==> src/rtl/ifu_pkg.sv <==
// ============================================================================
// Module : ifu_pkg
// Brief  : Shared types and constants for the instruction fetch unit.
// Rev    : 1.0  initial release
// ============================================================================
`timescale 1ns/1ps
`default_nettype none

package ifu_pkg;

    localparam int INST_BYTES = 4;

    typedef enum logic [0:0] {
        IFU_STATE_RUN   = 1'b0,
        IFU_STATE_DRAIN = 1'b1
    } ifu_state_e;

    typedef struct packed {
        logic [31:0] pc;
        logic [31:0] inst;
    } fetch_entry_t;

endpackage

`default_nettype wire

==> src/rtl/inst_fetch_unit_if.sv <==
// ============================================================================
// Module : ifu_mem_if / ifu_core_if
// Brief  : Instruction-memory bus and core-side fetch/redirect bus.
// Rev    : 1.0  initial release
// ============================================================================
`timescale 1ns/1ps
`default_nettype none

interface ifu_mem_if;
    logic        imem_req;
    logic [31:0] imem_addr;
    logic        imem_gnt;
    logic        imem_rvalid;
    logic [31:0] imem_rdata;

    modport master (output imem_req, imem_addr, input imem_gnt, imem_rvalid, imem_rdata);
    modport slave  (input imem_req, imem_addr, output imem_gnt, imem_rvalid, imem_rdata);
endinterface

interface ifu_core_if;
    logic        inst_valid;
    logic        inst_ready;
    logic [31:0] inst_pc;
    logic [31:0] inst_val;
    logic        redirect;
    logic [31:0] redirect_pc;

    modport master (output inst_valid, inst_pc, inst_val, input inst_ready, redirect, redirect_pc);
    modport slave  (input inst_valid, inst_pc, inst_val, output inst_ready, redirect, redirect_pc);
endinterface

`default_nettype wire

==> src/rtl/ifu_fifo.sv <==
// ============================================================================
// Module : ifu_fifo
// Brief  : Synchronous prefetch FIFO of fetch entries with flush; pointers
//          carry an extra wrap bit to tell full from empty.
// Rev    : 1.0  initial release
// ============================================================================
`timescale 1ns/1ps
`default_nettype none

module ifu_fifo
    import ifu_pkg::*;
#(
    parameter int DEPTH = 4
) (
    input  wire logic                   clk,
    input  wire logic                   rst_n,
    input  wire logic                   push,
    input  wire fetch_entry_t           wr_data,
    input  wire logic                   pop,
    input  wire logic                   flush,
    output fetch_entry_t                rd_data,
    output logic                        empty,
    output logic [$clog2(DEPTH):0]      count
);

    localparam int c_addr_w = $clog2(DEPTH);

    logic [c_addr_w:0] r_wptr;
    logic [c_addr_w:0] r_rptr;
    fetch_entry_t      r_mem [DEPTH];
    logic              w_full;
    logic              w_push;
    logic              w_pop;

    assign empty   = (r_wptr == r_rptr);
    assign w_full  = (r_wptr[c_addr_w] != r_rptr[c_addr_w]) &&
                     (r_wptr[c_addr_w-1:0] == r_rptr[c_addr_w-1:0]);
    assign count   = r_wptr - r_rptr;
    assign rd_data = r_mem[r_rptr[c_addr_w-1:0]];
    assign w_push  = push & ~w_full & ~flush;
    assign w_pop   = pop & ~empty & ~flush;

    always_ff @(posedge clk or negedge rst_n) begin
        if (!rst_n) begin
            r_wptr <= '0;
            r_rptr <= '0;
        end else if (flush) begin
            r_wptr <= '0;
            r_rptr <= '0;
        end else begin
            if (w_push) r_wptr <= r_wptr + 1'b1;
            if (w_pop)  r_rptr <= r_rptr + 1'b1;
        end
    end

    always_ff @(posedge clk) begin
        if (w_push) r_mem[r_wptr[c_addr_w-1:0]] <= wr_data;
    end

endmodule

`default_nettype wire

==> src/rtl/inst_fetch_unit.sv <==
// ============================================================================
// Module : inst_fetch_unit
// Brief  : Prefetching instruction fetch stage with redirect/drain handling.
//          Define IFU_BYPASS_EN to forward responses straight to the core
//          when the prefetch FIFO is empty.
// Rev    : 1.0  initial release
// ============================================================================
`timescale 1ns/1ps
`default_nettype none

module inst_fetch_unit
    import ifu_pkg::*;
#(
    parameter int          DEPTH    = 4,
    parameter logic [31:0] RESET_PC = 32'h0
) (
    input  wire logic   clk,
    input  wire logic   rst_n,
    ifu_mem_if.master   mem,
    ifu_core_if.master  core
);

    localparam int            c_cnt_w = $clog2(DEPTH) + 1;
    localparam logic [c_cnt_w:0] c_depth = (c_cnt_w + 1)'(DEPTH);

    ifu_state_e         r_state;
    ifu_state_e         w_state_next;
    logic [31:0]        r_fetch_pc;
    logic [31:0]        r_resp_pc;
    logic [c_cnt_w-1:0] r_outstanding;
    logic [c_cnt_w-1:0] r_drop;
    logic [c_cnt_w-1:0] w_out_next;
    logic [c_cnt_w-1:0] w_fifo_count;
    logic               w_fifo_empty;
    fetch_entry_t       w_head;
    fetch_entry_t       w_push_entry;
    logic               w_room;
    logic               w_grant;
    logic               w_accept;
    logic               w_push;
    logic               w_pop;
    logic [31:0]        w_redirect_pc;
    logic               w_unused_bits;

    // Budget covers both buffered words and words still in flight, so a push can never overflow.
    assign w_room        = ({1'b0, w_fifo_count} + {1'b0, r_outstanding}) < c_depth;
    assign mem.imem_req  = rst_n & (r_state == IFU_STATE_RUN) & w_room;
    assign mem.imem_addr = r_fetch_pc;

    assign w_grant       = mem.imem_req & mem.imem_gnt;
    assign w_out_next    = r_outstanding + {{(c_cnt_w-1){1'b0}}, w_grant}
                                         - {{(c_cnt_w-1){1'b0}}, mem.imem_rvalid};
    assign w_accept      = mem.imem_rvalid & (r_drop == '0);
    assign w_redirect_pc = {core.redirect_pc[31:2], 2'b00};
    assign w_unused_bits = &{1'b0, core.redirect_pc[1:0]};
    assign w_push_entry  = '{pc: r_resp_pc, inst: mem.imem_rdata};
    assign w_pop         = ~w_fifo_empty & core.inst_ready;

`ifdef IFU_BYPASS_EN
    logic w_bypass;
    assign w_bypass        = w_accept & w_fifo_empty & core.inst_ready;
    assign w_push          = w_accept & ~w_bypass & ~core.redirect;
    assign core.inst_valid = ~w_fifo_empty | w_bypass;
    assign core.inst_pc    = w_bypass ? r_resp_pc       : w_head.pc;
    assign core.inst_val   = w_bypass ? mem.imem_rdata  : w_head.inst;
`else
    assign w_push          = w_accept & ~core.redirect;
    assign core.inst_valid = ~w_fifo_empty;
    assign core.inst_pc    = w_head.pc;
    assign core.inst_val   = w_head.inst;
`endif

    ifu_fifo #(
        .DEPTH (DEPTH)
    ) u_fifo (
        .clk     (clk),
        .rst_n   (rst_n),
        .push    (w_push),
        .wr_data (w_push_entry),
        .pop     (w_pop),
        .flush   (core.redirect),
        .rd_data (w_head),
        .empty   (w_fifo_empty),
        .count   (w_fifo_count)
    );

    always_ff @(posedge clk or negedge rst_n) begin
        if (!rst_n) begin
            r_fetch_pc    <= RESET_PC;
            r_resp_pc     <= RESET_PC;
            r_outstanding <= '0;
            r_drop        <= '0;
        end else begin
            r_outstanding <= w_out_next;
            if (core.redirect) begin
                // Everything still in flight belongs to the abandoned stream.
                r_fetch_pc <= w_redirect_pc;
                r_resp_pc  <= w_redirect_pc;
                r_drop     <= w_out_next;
            end else begin
                if (w_grant)  r_fetch_pc <= r_fetch_pc + 32'(INST_BYTES);
                if (w_accept) r_resp_pc  <= r_resp_pc + 32'(INST_BYTES);
                if (mem.imem_rvalid && (r_drop != '0)) r_drop <= r_drop - 1'b1;
            end
        end
    end

    always_ff @(posedge clk or negedge rst_n) begin
        if (!rst_n) r_state <= IFU_STATE_RUN;
        else        r_state <= w_state_next;
    end

    always_comb begin
        w_state_next = r_state;
        case (r_state)
            IFU_STATE_RUN: begin
                if (core.redirect && (w_out_next != '0)) w_state_next = IFU_STATE_DRAIN;
            end
            IFU_STATE_DRAIN: begin
                if (!core.redirect && (w_out_next == '0)) w_state_next = IFU_STATE_RUN;
            end
            default: w_state_next = IFU_STATE_RUN;
        endcase
    end

endmodule

`default_nettype wire

==> src/flat_wrapper.sv <==
// flat-port wrapper written by rule: the top's interface ports become plain ports
module inst_fetch_unit_flat import ifu_pkg::*;
#(
    parameter int          DEPTH    = 4,
    parameter logic [31:0] RESET_PC = 32'h0
)
  (clk, rst_n, mem_imem_req, mem_imem_addr, mem_imem_gnt, mem_imem_rvalid, mem_imem_rdata, core_inst_valid, core_inst_pc, core_inst_val, core_inst_ready, core_redirect, core_redirect_pc);
  ifu_mem_if mem_i ();
  ifu_core_if core_i ();
  input  wire logic clk;
  input  wire logic rst_n;
  output wire logic [$bits(mem_i.imem_req)-1:0] mem_imem_req;
  output wire logic [$bits(mem_i.imem_addr)-1:0] mem_imem_addr;
  input wire logic [$bits(mem_i.imem_gnt)-1:0] mem_imem_gnt;
  input wire logic [$bits(mem_i.imem_rvalid)-1:0] mem_imem_rvalid;
  input wire logic [$bits(mem_i.imem_rdata)-1:0] mem_imem_rdata;
  output wire logic [$bits(core_i.inst_valid)-1:0] core_inst_valid;
  output wire logic [$bits(core_i.inst_pc)-1:0] core_inst_pc;
  output wire logic [$bits(core_i.inst_val)-1:0] core_inst_val;
  input wire logic [$bits(core_i.inst_ready)-1:0] core_inst_ready;
  input wire logic [$bits(core_i.redirect)-1:0] core_redirect;
  input wire logic [$bits(core_i.redirect_pc)-1:0] core_redirect_pc;
  assign mem_imem_req = mem_i.imem_req;
  assign mem_imem_addr = mem_i.imem_addr;
  assign mem_i.imem_gnt = mem_imem_gnt;
  assign mem_i.imem_rvalid = mem_imem_rvalid;
  assign mem_i.imem_rdata = mem_imem_rdata;
  assign core_inst_valid = core_i.inst_valid;
  assign core_inst_pc = core_i.inst_pc;
  assign core_inst_val = core_i.inst_val;
  assign core_i.inst_ready = core_inst_ready;
  assign core_i.redirect = core_redirect;
  assign core_i.redirect_pc = core_redirect_pc;
  inst_fetch_unit #(.DEPTH(DEPTH), .RESET_PC(RESET_PC)) u_core (.clk(clk), .rst_n(rst_n), .mem(mem_i), .core(core_i));
endmodule
==> config.mk <==
export PLATFORM = ihp-sg13g2
export DESIGN_NAME = inst_fetch_unit_flat
export DESIGN_NICKNAME = d
export VERILOG_FILES = /design/src/rtl/ifu_pkg.sv /design/src/rtl/inst_fetch_unit_if.sv /design/src/rtl/ifu_fifo.sv /design/src/rtl/inst_fetch_unit.sv /design/src/flat_wrapper.sv
export SDC_FILE = /design/constraint.sdc
export NUM_CORES = 1
export LEC_CHECK = 0
export BUFFER_PORTS_ARGS = -buffer_cell sg13g2_buf_2
export CAP_MARGIN = 0
export CELL_PAD_IN_SITES_DETAIL_PLACEMENT = 0
export CELL_PAD_IN_SITES_GLOBAL_PLACEMENT = 1
export CORE_MARGIN = 25
export CORE_UTILIZATION = 50
export CTS_CLUSTER_SIZE = 8
export DETAILED_ROUTE_END_ITERATION = 7
export GPL_ROUTABILITY_DRIVEN = 0
export PLACE_DENSITY = 0.9
export SLEW_MARGIN = 10
export SYNTH_ARGS = -nofsm -noshare
export SYNTH_HDL_FRONTEND = slang
export SYNTH_SLANG_ARGS = --single-unit
==> constraint.sdc <==
create_clock -name clk -period 1.83 [get_ports clk]
set_clock_uncertainty 0.05 [all_clocks]
set_input_delay 0.2745 -clock clk [delete_from_list [all_inputs] [get_ports clk]]
set_output_delay 0.2745 -clock clk [all_outputs]
set_load 0.03 [all_outputs]
==> impl_metrics.json, run 1 <==
{
  "fin_crit_sh": 0.954,
  "ctsLongestPathBuffers": 3,
  "post_layout_nonfiller_instances": 1691,
  "synthXorXnorAreaFrac": 0.0234,
  "critical_path_arrival_ps": 1420,
  "dr_total_vias": 9829,
  "final_hold_viol_count": 0,
  "grt_max_degree": 9,
  "mostFrequentLayoutCells": "sg13g2_dfrbpq_1, sg13g2_mux2_1, sg13g2_tiehi, sg13g2_buf_2, sg13g2_buf_1",
  "finalWirelength_um": 50800,
  "place_inst": 1625,
  "numClockSinks": 321,
  "yosysUniqueCellTypes": 36,
  "clkTransAtPathRegs_ps": 30,
  "postSynthAreaPerCell_sq_um": 23.9,
  "flop_and_latch_count_out_of_synthesis": 321,
  "maxSlewViolCount": 0,
  "final_antenna_net_count": 0,
  "antennaDiodeCount": 0,
  "groute.usage.overall": 0.0801,
  "cts_tree": "built",
  "status": "finished, final reports clean",
  "floorplan.die.width_um": 286,
  "drt_iter0_drcs": 370,
  "placeableCoreArea_sq_um": 55200,
  "grt_overflow_total": 0,
  "critPathMaxFanout": 3,
  "count_of_h_tree_levels_built_during_cts": 3,
  "cp_data_required_time_ps": 1510,
  "number_of_antenna_violations_at_the_first_check_in_global_routing": 0,
  "die-area_sq_um": 82000,
  "timing.slew.headroom": 0.881,
  "maximum_vdd_drop_v": 0.00934,
  "static-leakage-power_nw": 1560,
  "grt_pass1_vias": 10800,
  "place.detailed.hpwl_um": 39200,
  "cts_made_buffers": 50,
  "rows": 62,
  "achievable-frequency_mhz": 573,
  "netlist_area_sq_um": 27900,
  "number_of_remaining_drc_errors": 0,
  "cts_root_buf": "sg13g2_buf_8",
  "pwr_density_cell_nw_per_um2": 684,
  "mostFrequentLayoutCell": "sg13g2_dfrbpq_1",
  "largest_family_of_logic_cells_by_synthesized_area": "multiplexers",
  "drv_fanout": 0,
  "critical_path_class": "flop to output pin",
  "setup_violations": 0,
  "num_tap_cells": 0,
  "place.port_buffers": 161,
  "max_cap_violations": 0,
  "layout-area-overhead-vs-synth_pct": 22.4,
  "worst_min_path_class": "input pin to flop",
  "sequential_to_total_area_share_from_yosys_stat": 0.563,
  "synthCells": 1169,
  "timing.critical_path.from_type": "flop",
  "grt_first_pass_wirelength_um": 77400,
  "avgRoutedWirePerCell_um": 30.0,
  "drive_above_1_share": 0.172,
  "fin_nets": 1754,
  "worst_setup_path_end_kind": "output pin",
  "postCtsHoldBufs": 0,
  "synth_compound_area_frac": 0.0229,
  "design.portCount": 168,
  "muxShareOfSynthArea": 0.260,
  "drt-vias-per-instance": 5.81,
  "dr.pass1.iters": 4,
  "die_h_um": 286,
  "synth_simple_gate_area_share": 0.0890,
  "initial_core_util": 0.506,
  "total_power_after_layout_w": 0.0234,
  "clk-insertion-delay-late_ps": 320,
  "final.min_clock_period_ps": 1750,
  "slew_worst_pin_ps": 298,
  "yosysWarnings": 1
}
## layout make-up
| cell class | count | area, sq um |
|---|---|---|
| clock buffer | 58 | 2430 |
| clock inverter | 1 | 5.44 |
| fill | 2610 | 21100 |
| inverter | 38 | 207 |
| multi-input combinational | 700 | 11100 |
| sequential | 321 | 15700 |
| tie | 252 | 1830 |
| timing repair buffer | 321 | 2900 |
## registers in the layout, summed over array words and instances, names as in the netlist
| register | cells |
|---|---|
| u_core.r_state | 1 |
| u_core.u_fifo.r_mem | 248 |
| u_core.u_fifo.r_wptr | 3 |
| u_core.u_fifo.r_rptr | 3 |
| u_core.r_drop | 3 |
| u_core.r_outstanding | 3 |
| u_core.mem.imem_addr | 30 |
| u_core.r_resp_pc | 30 |
## cells in the mapped netlist
| master | instances | area (sq um) |
|---|---|---|
| sg13g2_a21o_1 | 4 | 50.8 |
| sg13g2_a21oi_1 | 24 | 218 |
| sg13g2_a21oi_2 | 1 | 14.5 |
| sg13g2_a221oi_1 | 10 | 145 |
| sg13g2_a22oi_1 | 1 | 10.8 |
| sg13g2_and2_1 | 17 | 154 |
| sg13g2_and3_1 | 12 | 152 |
| sg13g2_and4_1 | 7 | 102 |
| sg13g2_buf_1 | 80 | 581 |
| sg13g2_buf_16 | 1 | 45.4 |
| sg13g2_buf_2 | 18 | 163 |
| sg13g2_buf_4 | 7 | 102 |
| sg13g2_buf_8 | 2 | 47.2 |
| sg13g2_dfrbpq_1 | 321 | 15700 |
| sg13g2_inv_1 | 38 | 207 |
| sg13g2_mux2_1 | 270 | 4900 |
| sg13g2_mux4_1 | 62 | 2360 |
| sg13g2_nand2_1 | 40 | 290 |
| sg13g2_nand2b_1 | 6 | 54.4 |
| sg13g2_nand3_1 | 22 | 200 |
| sg13g2_nand3b_1 | 2 | 25.4 |
| sg13g2_nand4_1 | 21 | 229 |
| sg13g2_nor2_1 | 54 | 392 |
| sg13g2_nor2b_1 | 8 | 72.6 |
| sg13g2_nor3_1 | 37 | 336 |
| sg13g2_nor3_2 | 4 | 65.3 |
| sg13g2_nor4_1 | 9 | 98.0 |
| sg13g2_nor4_2 | 8 | 174 |
| sg13g2_o21ai_1 | 22 | 200 |
| sg13g2_or2_1 | 11 | 99.8 |
| sg13g2_or3_1 | 1 | 12.7 |
| sg13g2_or4_1 | 2 | 29.0 |
| sg13g2_tiehi | 1 | 7.26 |
| sg13g2_tielo | 1 | 7.26 |
| sg13g2_xnor2_1 | 35 | 508 |
| sg13g2_xor2_1 | 10 | 145 |
## through the flow
| step | setup slack (ps) | util | TNS, ps | hold slack (ps) | instance area, sq um |
|---|---|---|---|---|---|
| after detailed placement | 10.3 | 0.571 | 0 | 225 | 31500 |
| after global placement | 44.8 | 0.571 | 0 | 222 | 31500 |
| after floorplan | 268 | - | 0 | 212 | 29700 |
| final | 84.5 | 0.619 | 0 | 98.0 | 34200 |
| after CTS | 4.11 | 0.617 | 0 | 67.7 | 34100 |
| after global routing | -36.6 | 0.619 | -53.5 | 69.2 | 34200 |
## what timing repair did
item | 4_1_cts | 5_1_grt
resized for setup | 16 | 17
endpoints found under the setup margin | 50 | 146
setup buffers | 3 | 4
pin swaps | 2 | 2
## kinds of logic (layout without fill, tap and decap cells)
kind of cell,count (synthesis),after routing
simple gates,261,261
compound gates,62,62
mux,332,332
other cells,2,252
xor+xnor,45,45
buf+inv,146,418
flops,321,321
## power by group
group | total [W] | internal (W) | switching [W]
clock | 0.00632 | 0.00423 | 0.00209
combinational | 0.00482 | 0.00246 | 0.00236
sequential | 0.0122 | 0.0116 | 0.000620
## final timing paths
check | from | to | slack (ps) | cells past startpoint
worst max-delay path | u_core.u_fifo.r_rptr[0]$_DFFE_PN0P_ | mem_imem_req | 80 | 7
worst min-delay path | core_redirect_pc[17] | u_core.mem.imem_addr[17]$_DFFE_PN0P_ | 100 | 3
worst max register to register | u_core.u_fifo.r_rptr[0]$_DFFE_PN0P_ | u_core.mem.imem_addr[9]$_DFFE_PN0P_ | 130 | 10
worst min register to register | u_core.u_fifo.r_mem[1][45]$_DFFE_PP_ | u_core.u_fifo.r_mem[1][45]$_DFFE_PP_ | 230 | 2
min in group asynchronous | rst_n | u_core.mem.imem_addr[29]$_DFFE_PN0P_ | 170 | 1
max in group asynchronous | rst_n | u_core.r_resp_pc[30]$_DFFE_PN0P_ | 900 | 4
## critical path: stages, from the launching register on
cell and delay, ps:
sg13g2_dfrbpq_1 200, sg13g2_nor2b_2 160, sg13g2_a21oi_1 100, sg13g2_a221oi_1 170, sg13g2_buf_2 130, sg13g2_buf_1 90
sg13g2_and3_1 140, sg13g2_buf_2 120
## routing by layer
metal	wire length, um	up-vias	part of all wire	track usage
Metal5	0	-	0	0
Metal4	311	0	0.0061	0
Metal3	23000	61	0.45	0.132
Metal2	27400	4476	0.54	0.194
Metal1	-	5292	-	-
Power figures use the tool's default switching activity.
==> inputs of run 2 (changes only) <==
--- a/config.mk
+++ b/config.mk
@@ -9,6 +9,7 @@
 export CAP_MARGIN = 0
 export CELL_PAD_IN_SITES_DETAIL_PLACEMENT = 0
 export CELL_PAD_IN_SITES_GLOBAL_PLACEMENT = 1
+export CORE_ASPECT_RATIO = 1.4
 export CORE_MARGIN = 25
 export CORE_UTILIZATION = 50
 export CTS_CLUSTER_SIZE = 8
==> impl_metrics.json, run 2 (same netlist as run 1, synthesis figures left out) <==
{
  "timing.hold.worst_path_depth": 3,
  "layout-area-overhead-vs-synth_pct": 22.7,
  "r2r_start": "u_core.mem.imem_addr[2]$_DFFE_PN0P_",
  "drt-vias-per-instance": 5.86,
  "maxSlewViolCount": 0,
  "drt_iter0_drcs": 411,
  "drv_fanout": 0,
  "avgRoutedWirePerCell_um": 29.7,
  "cts_tree": "built",
  "max_cap_violations": 0,
  "maximum_vdd_drop_v": 0.0104,
  "dpl_cell_area_sq_um": 31600,
  "pwr_density_cell_nw_per_um2": 682,
  "final_antenna_net_count": 0,
  "place.port_buffers": 161,
  "worst_setup_path_end_kind": "output pin",
  "timing.slew.headroom": 0.878,
  "total_power_after_layout_w": 0.0234,
  "finalWirelength_um": 49900,
  "die-area_sq_um": 82300,
  "cp_data_required_time_ps": 1510,
  "multi_input_comb_area_sq_um": 11000,
  "static-leakage-power_nw": 1550,
  "mostFrequentLayoutCell": "sg13g2_dfrbpq_1",
  "achievable-frequency_mhz": 583,
  "cts_root_buf": "sg13g2_buf_8",
  "status": "finished, final reports clean",
  "fin_nets": 1743,
  "largest_reg_flops": 248,
  "numClockSinks": 321,
  "slew_worst_pin_ps": 306,
  "antennaDiodeCount": 0,
  "placeableCoreArea_sq_um": 55000,
  "crit-reg2reg-capture": "u_core.mem.imem_addr[26]$_DFFE_PN0P_",
  "ctsLongestPathBuffers": 3,
  "rows": 73,
  "place.detailed.hpwl_um": 38500,
  "critical_path_class": "flop to output pin",
  "hold_path_sink": "u_core.r_resp_pc[29]$_DFFE_PN0P_",
  "number_of_antenna_violations_at_the_first_check_in_global_routing": 0,
  "unrepaired_setup_endpoints_after_global_routing": "false",
  "die_h_um": 330,
  "dr.pass1.iters": 4,
  "sequential_cell_area_sq_um": 15700,
  "worst-r2r-cell-count": 8,
  "grt_pass1_vias": 10800,
  "post-route-util": 0.623,
  "initial_core_util": 0.508,
  "final.min_clock_period_ps": 1720,
  "setup_violations": 0,
  "reg2reg_setup_slack_ps": 130,
  "count_of_h_tree_levels_built_during_cts": 3,
  "timing.hold.worst.start": "core_redirect_pc[29]",
  "timing.critical_path.from_type": "flop",
  "worst_min_path_class": "input pin to flop",
  "dr_total_vias": 9844,
  "fin_crit_sh": 0.938,
  "design.portCount": 168,
  "critPathMaxFanout": 6,
  "grt_first_pass_wirelength_um": 76300,
  "num-fill-cells": 2549,
  "critical_path_arrival_ps": 1390,
  "grt_max_degree": 9,
  "postCtsHoldBufs": 0,
  "fin_area_sq_um": 34300,
  "num_tap_cells": 0,
  "final_hold_viol_count": 0,
  "floorplan.die.width_um": 250,
  "clk-insertion-delay-late_ps": 330,
  "cts_made_buffers": 50,
  "groute.usage.overall": 0.0795,
  "clkTransAtPathRegs_ps": 30,
  "drive_above_1_share": 0.175,
  "mostFrequentLayoutCells": "sg13g2_dfrbpq_1, sg13g2_mux2_1, sg13g2_tiehi, sg13g2_buf_2, sg13g2_buf_1",
  "grt_overflow_total": 0,
  "number_of_remaining_drc_errors": 0
}
## run 2: worst max path at each step
stage	startpoint	endpoint	slack [ps]	cells past startpoint
after floorplan	u_core.u_fifo.r_wptr[1]$_DFFE_PN0P_	u_core.mem.imem_addr[26]$_DFFE_PN0P_	270	10
final	u_core.u_fifo.r_rptr[1]$_DFFE_PN0P_	mem_imem_req	110	6
after detailed placement	u_core.u_fifo.r_rptr[1]$_DFFE_PN0P_	u_core.r_outstanding[2]$_DFF_PN0_	80	7
after global routing	u_core.u_fifo.r_rptr[1]$_DFFE_PN0P_	mem_imem_req	9	6
after CTS	u_core.u_fifo.r_rptr[0]$_DFFE_PN0P_	core_inst_val[15]	-0.7	5
after global placement	mem_imem_rvalid	u_core.u_fifo.r_mem[1][25]$_DFFE_PP_	120	9
## run 2: area by class of cell
| class | instances | share of cell area |
|---|---|---|
| Tie cell | 252 | 0.0534 |
| Clock inverter | 1 | 0.000159 |
| Multi-Input combinational cell | 700 | 0.322 |
| Clock buffer | 58 | 0.0711 |
| Timing Repair Buffer | 310 | 0.0881 |
| Sequential cell | 321 | 0.459 |
| Inverter | 38 | 0.00604 |
## run 2: report_power, final
group	switching [W]	total, W	internal [W]
Clock	0.00210	0.00633	0.00423
Combinational	0.00231	0.00480	0.00249
Sequential	0.000628	0.0123	0.0116
Total	0.00505	0.0234	0.0183
## run 2: metrics by stage
step	setup TNS, ps	hold slack, ps	setup slack [ps]	std cells
2_1_floorplan	0	212	268	1419
3_3_place_gp	0	222	123	1612
3_5_place_dp	0	229	81.8	1612
4_1_cts	-0.688	55.0	-0.688	1671
5_1_grt	0	39.2	8.92	1680
6_report	0	89.5	114	1680
## run 2: critical path, stage by stage (launching register included)
cell and delay [ps]:
sg13g2_dfrbpq_2 230, sg13g2_xnor2_1 160, sg13g2_a21oi_1 60, sg13g2_a221oi_1 220, sg13g2_buf_2 150, sg13g2_and3_1 140
sg13g2_buf_8 90
## run 2: routing by layer
metal / share of wire / GRT usage / vias up / wire length (um)
Metal4: 0.010 / 0 / 2 / 519
Metal5: 0.000060 / 0 / - / 3
Metal3: 0.43 / 0.122 / 102 / 21400
Metal2: 0.56 / 0.204 / 4466 / 28000
Metal1: - / - / 5274 / -
## run 2: repair_timing
action	4_1_cts	5_1_grt
setup buffers	0	9
pin swaps	1	5
gates cloned	0	0
setup endpoints to repair	49	48
resized for setup	31	7
==> inputs of run 3 (changes only) <==
--- a/config.mk
+++ b/config.mk
@@ -5,18 +5,18 @@
 export SDC_FILE = /design/constraint.sdc
 export NUM_CORES = 1
 export LEC_CHECK = 0
-export BUFFER_PORTS_ARGS = -buffer_cell sg13g2_buf_2
 export CAP_MARGIN = 0
 export CELL_PAD_IN_SITES_DETAIL_PLACEMENT = 0
 export CELL_PAD_IN_SITES_GLOBAL_PLACEMENT = 1
 export CORE_ASPECT_RATIO = 1.4
 export CORE_MARGIN = 25
-export CORE_UTILIZATION = 50
+export CORE_UTILIZATION = 53
 export CTS_CLUSTER_SIZE = 8
 export DETAILED_ROUTE_END_ITERATION = 7
+export DONT_BUFFER_PORTS = 1
 export GPL_ROUTABILITY_DRIVEN = 0
 export PLACE_DENSITY = 0.9
-export SLEW_MARGIN = 10
 export SYNTH_ARGS = -nofsm -noshare
 export SYNTH_HDL_FRONTEND = slang
 export SYNTH_SLANG_ARGS = --single-unit
+export TNS_END_PERCENT = 30
==> impl_metrics.json, run 3 (same netlist as run 1, synthesis figures left out) <==
{
  "status": "finished, final reports clean",
  "cts_root_buf": "sg13g2_buf_8",
  "design.portCount": 168,
  "max_cap_violations": 0,
  "static-leakage-power_nw": 1390,
  "crit_path_cell_trace": "buf_2 -> buf_4 -> buf_4 -> mux4_1",
  "critical_path.most_common_cell": "sg13g2_buf_4",
  "dr.pass1.iters": 5,
  "critical_path_arrival_ps": 1430,
  "numClockSinks": 321,
  "gr-usage-metal2": 0.215,
  "netSwitchingPower_w": 0.00493,
  "unrepaired_setup_endpoints_after_global_routing": "true",
  "die-area_sq_um": 78500,
  "final_hold_viol_count": 0,
  "achievable-frequency_mhz": 570,
  "drv_fanout": 0,
  "setup_tns_ps": 0,
  "worst_min_path_class": "input pin to asynchronous set/reset pin",
  "grt_first_pass_wirelength_um": 77000,
  "grt-busiest-layer": "Metal2",
  "placeableCoreArea_sq_um": 51900,
  "initial_core_util": 0.538,
  "final_antenna_net_count": 0,
  "worst_setup_path_end_kind": "output pin",
  "maximum_vdd_drop_v": 0.0145,
  "number_of_antenna_violations_at_the_first_check_in_global_routing": 0,
  "antennaDiodeCount": 0,
  "timing.slew.headroom": 0.859,
  "share_comb_of_total_power": 0.188,
  "avgRoutedWirePerCell_um": 32.4,
  "fin_area_sq_um": 34100,
  "dpl_cell_area_sq_um": 30100,
  "critPathMaxFanout": 8,
  "num_tap_cells": 0,
  "drive_above_1_share": 0.0842,
  "groute.usage.overall": 0.0847,
  "number_of_remaining_drc_errors": 0,
  "critical_path_class": "flop to output pin",
  "finalWirelength_um": 51700,
  "slowest_cell_on_the_critical_path": "sg13g2_mux4_1",
  "grt_overflow_total": 0,
  "relative_contribution_of_sequential_cells_to_total_power": 0.537,
  "internal_power_w": 0.0180,
  "grt_pass1_vias": 10300,
  "setup_violations": 0,
  "place.detailed.hpwl_um": 36800,
  "drt_iter0_drcs": 521,
  "num-fill-cells": 2231,
  "cts_made_buffers": 50,
  "ctsLongestPathBuffers": 3,
  "cp_data_required_time_ps": 1510,
  "grt_util_metal4": 0,
  "floorplan.die.width_um": 244,
  "power.share.clock": 0.275,
  "dr_total_vias": 9707,
  "delay_of_the_slowest_critical_path_stage_ps": 370,
  "fin_crit_sh": 0.959,
  "clkTransAtPathRegs_ps": 30,
  "fin_nets": 1655,
  "layout-area-overhead-vs-synth_pct": 22.0,
  "pwr_density_cell_nw_per_um2": 673,
  "timing.critical_path.from_type": "flop",
  "mostFrequentLayoutCells": "sg13g2_dfrbpq_1, sg13g2_mux2_1, sg13g2_tiehi, sg13g2_dlygate4sd3_1, sg13g2_buf_1",
  "rows": 71,
  "count_of_h_tree_levels_built_during_cts": 3,
  "grt_max_degree": 75,
  "drt-vias-per-instance": 6.10,
  "mostFrequentLayoutCell": "sg13g2_dfrbpq_1",
  "clk-insertion-delay-late_ps": 320,
  "maxSlewViolCount": 0,
  "total_power_after_layout_w": 0.0229,
  "grt.metal3_usage": 0.132,
  "worst_hold_slack_ps": 17.4,
  "power.switching_fraction": 0.215,
  "die_h_um": 322,
  "cts_tree": "built",
  "slew_worst_pin_ps": 353,
  "largest_reg_flops": 248,
  "place.port_buffers": 0,
  "final.min_clock_period_ps": 1750
}
## run 3: changes by cell type in the layout (fill, tap and decap cells not counted), sizes merged
| cell | change |
|---|---|
| buf | -170 |
| dlygate4sd3 | +82 |
## run 3: layout make-up
type	count	area, sq um	area share
clock inverters	1	5.44	0.000160
flip-flops and latches	321	15700	0.461
clock buffers	58	2430	0.0714
inverters	38	207	0.00607
tie cells	252	1830	0.0537
multi-input cells	700	11000	0.324
repair buffers	222	2840	0.0833
## run 3: final timing paths
check / start / endpoint / slack, ps / depth (start not counted)
max: u_core.u_fifo.r_rptr[0]$_DFFE_PN0P_ / core_inst_val[27] / 80 / 4
min: rst_n / u_core.r_resp_pc[29]$_DFFE_PN0P_ / 20 / 0
max reg2reg: u_core.mem.imem_addr[2]$_DFFE_PN0P_ / u_core.mem.imem_addr[20]$_DFFE_PN0P_ / 120 / 8
min reg2reg: u_core.u_fifo.r_mem[1][45]$_DFFE_PP_ / u_core.u_fifo.r_mem[1][45]$_DFFE_PP_ / 230 / 2
max in group asynchronous: rst_n / u_core.r_resp_pc[28]$_DFFE_PN0P_ / 1170 / 1
min in group clk: core_redirect / u_core.mem.imem_addr[14]$_DFFE_PN0P_ / 20 / 1
## run 3: repair_timing
action | CTS | global route
setup buffers | 0 | 6
hold endpoints to repair | 41 | 126
resized for setup | 21 | 7
hold buffers | 31 | 51
endpoints found under the setup margin | 50 | 55
pin swaps | 0 | 3
## run 3: power by group through the flow
stage	Combinational [W]	Sequential (W)	Clock (W)
after floorplan	0.00340	0.0121	0
final	0.00431	0.0123	0.00630
after CTS	0.00427	0.0123	0.00638
after detailed placement	0.00417	0.0124	0
after global routing	0.00464	0.0124	0.00662
after global placement	0.00410	0.0123	0
## run 3: metrics by stage
step | util | worst slack [ps] | cells
after floorplan | - | 268 | 1419
after global placement | 0.581 | 83.5 | 1445
after detailed placement | 0.581 | 54.4 | 1445
after CTS | 0.639 | -50.9 | 1535
after global routing | 0.656 | -45.8 | 1592
final | 0.656 | 75.0 | 1592
## run 3: routing by layer
layer	wire (um)	vias to the layer above
Metal1	-	5106
Metal2	28700	4481
Metal3	22300	116
Metal4	696	4
Metal5	6	-
## run 3: worst max-delay path: cells and delay by family, from the launching register on
kind     cells  cell delay, ps
buf+inv      3             510
mux          1             370
flops        1             210
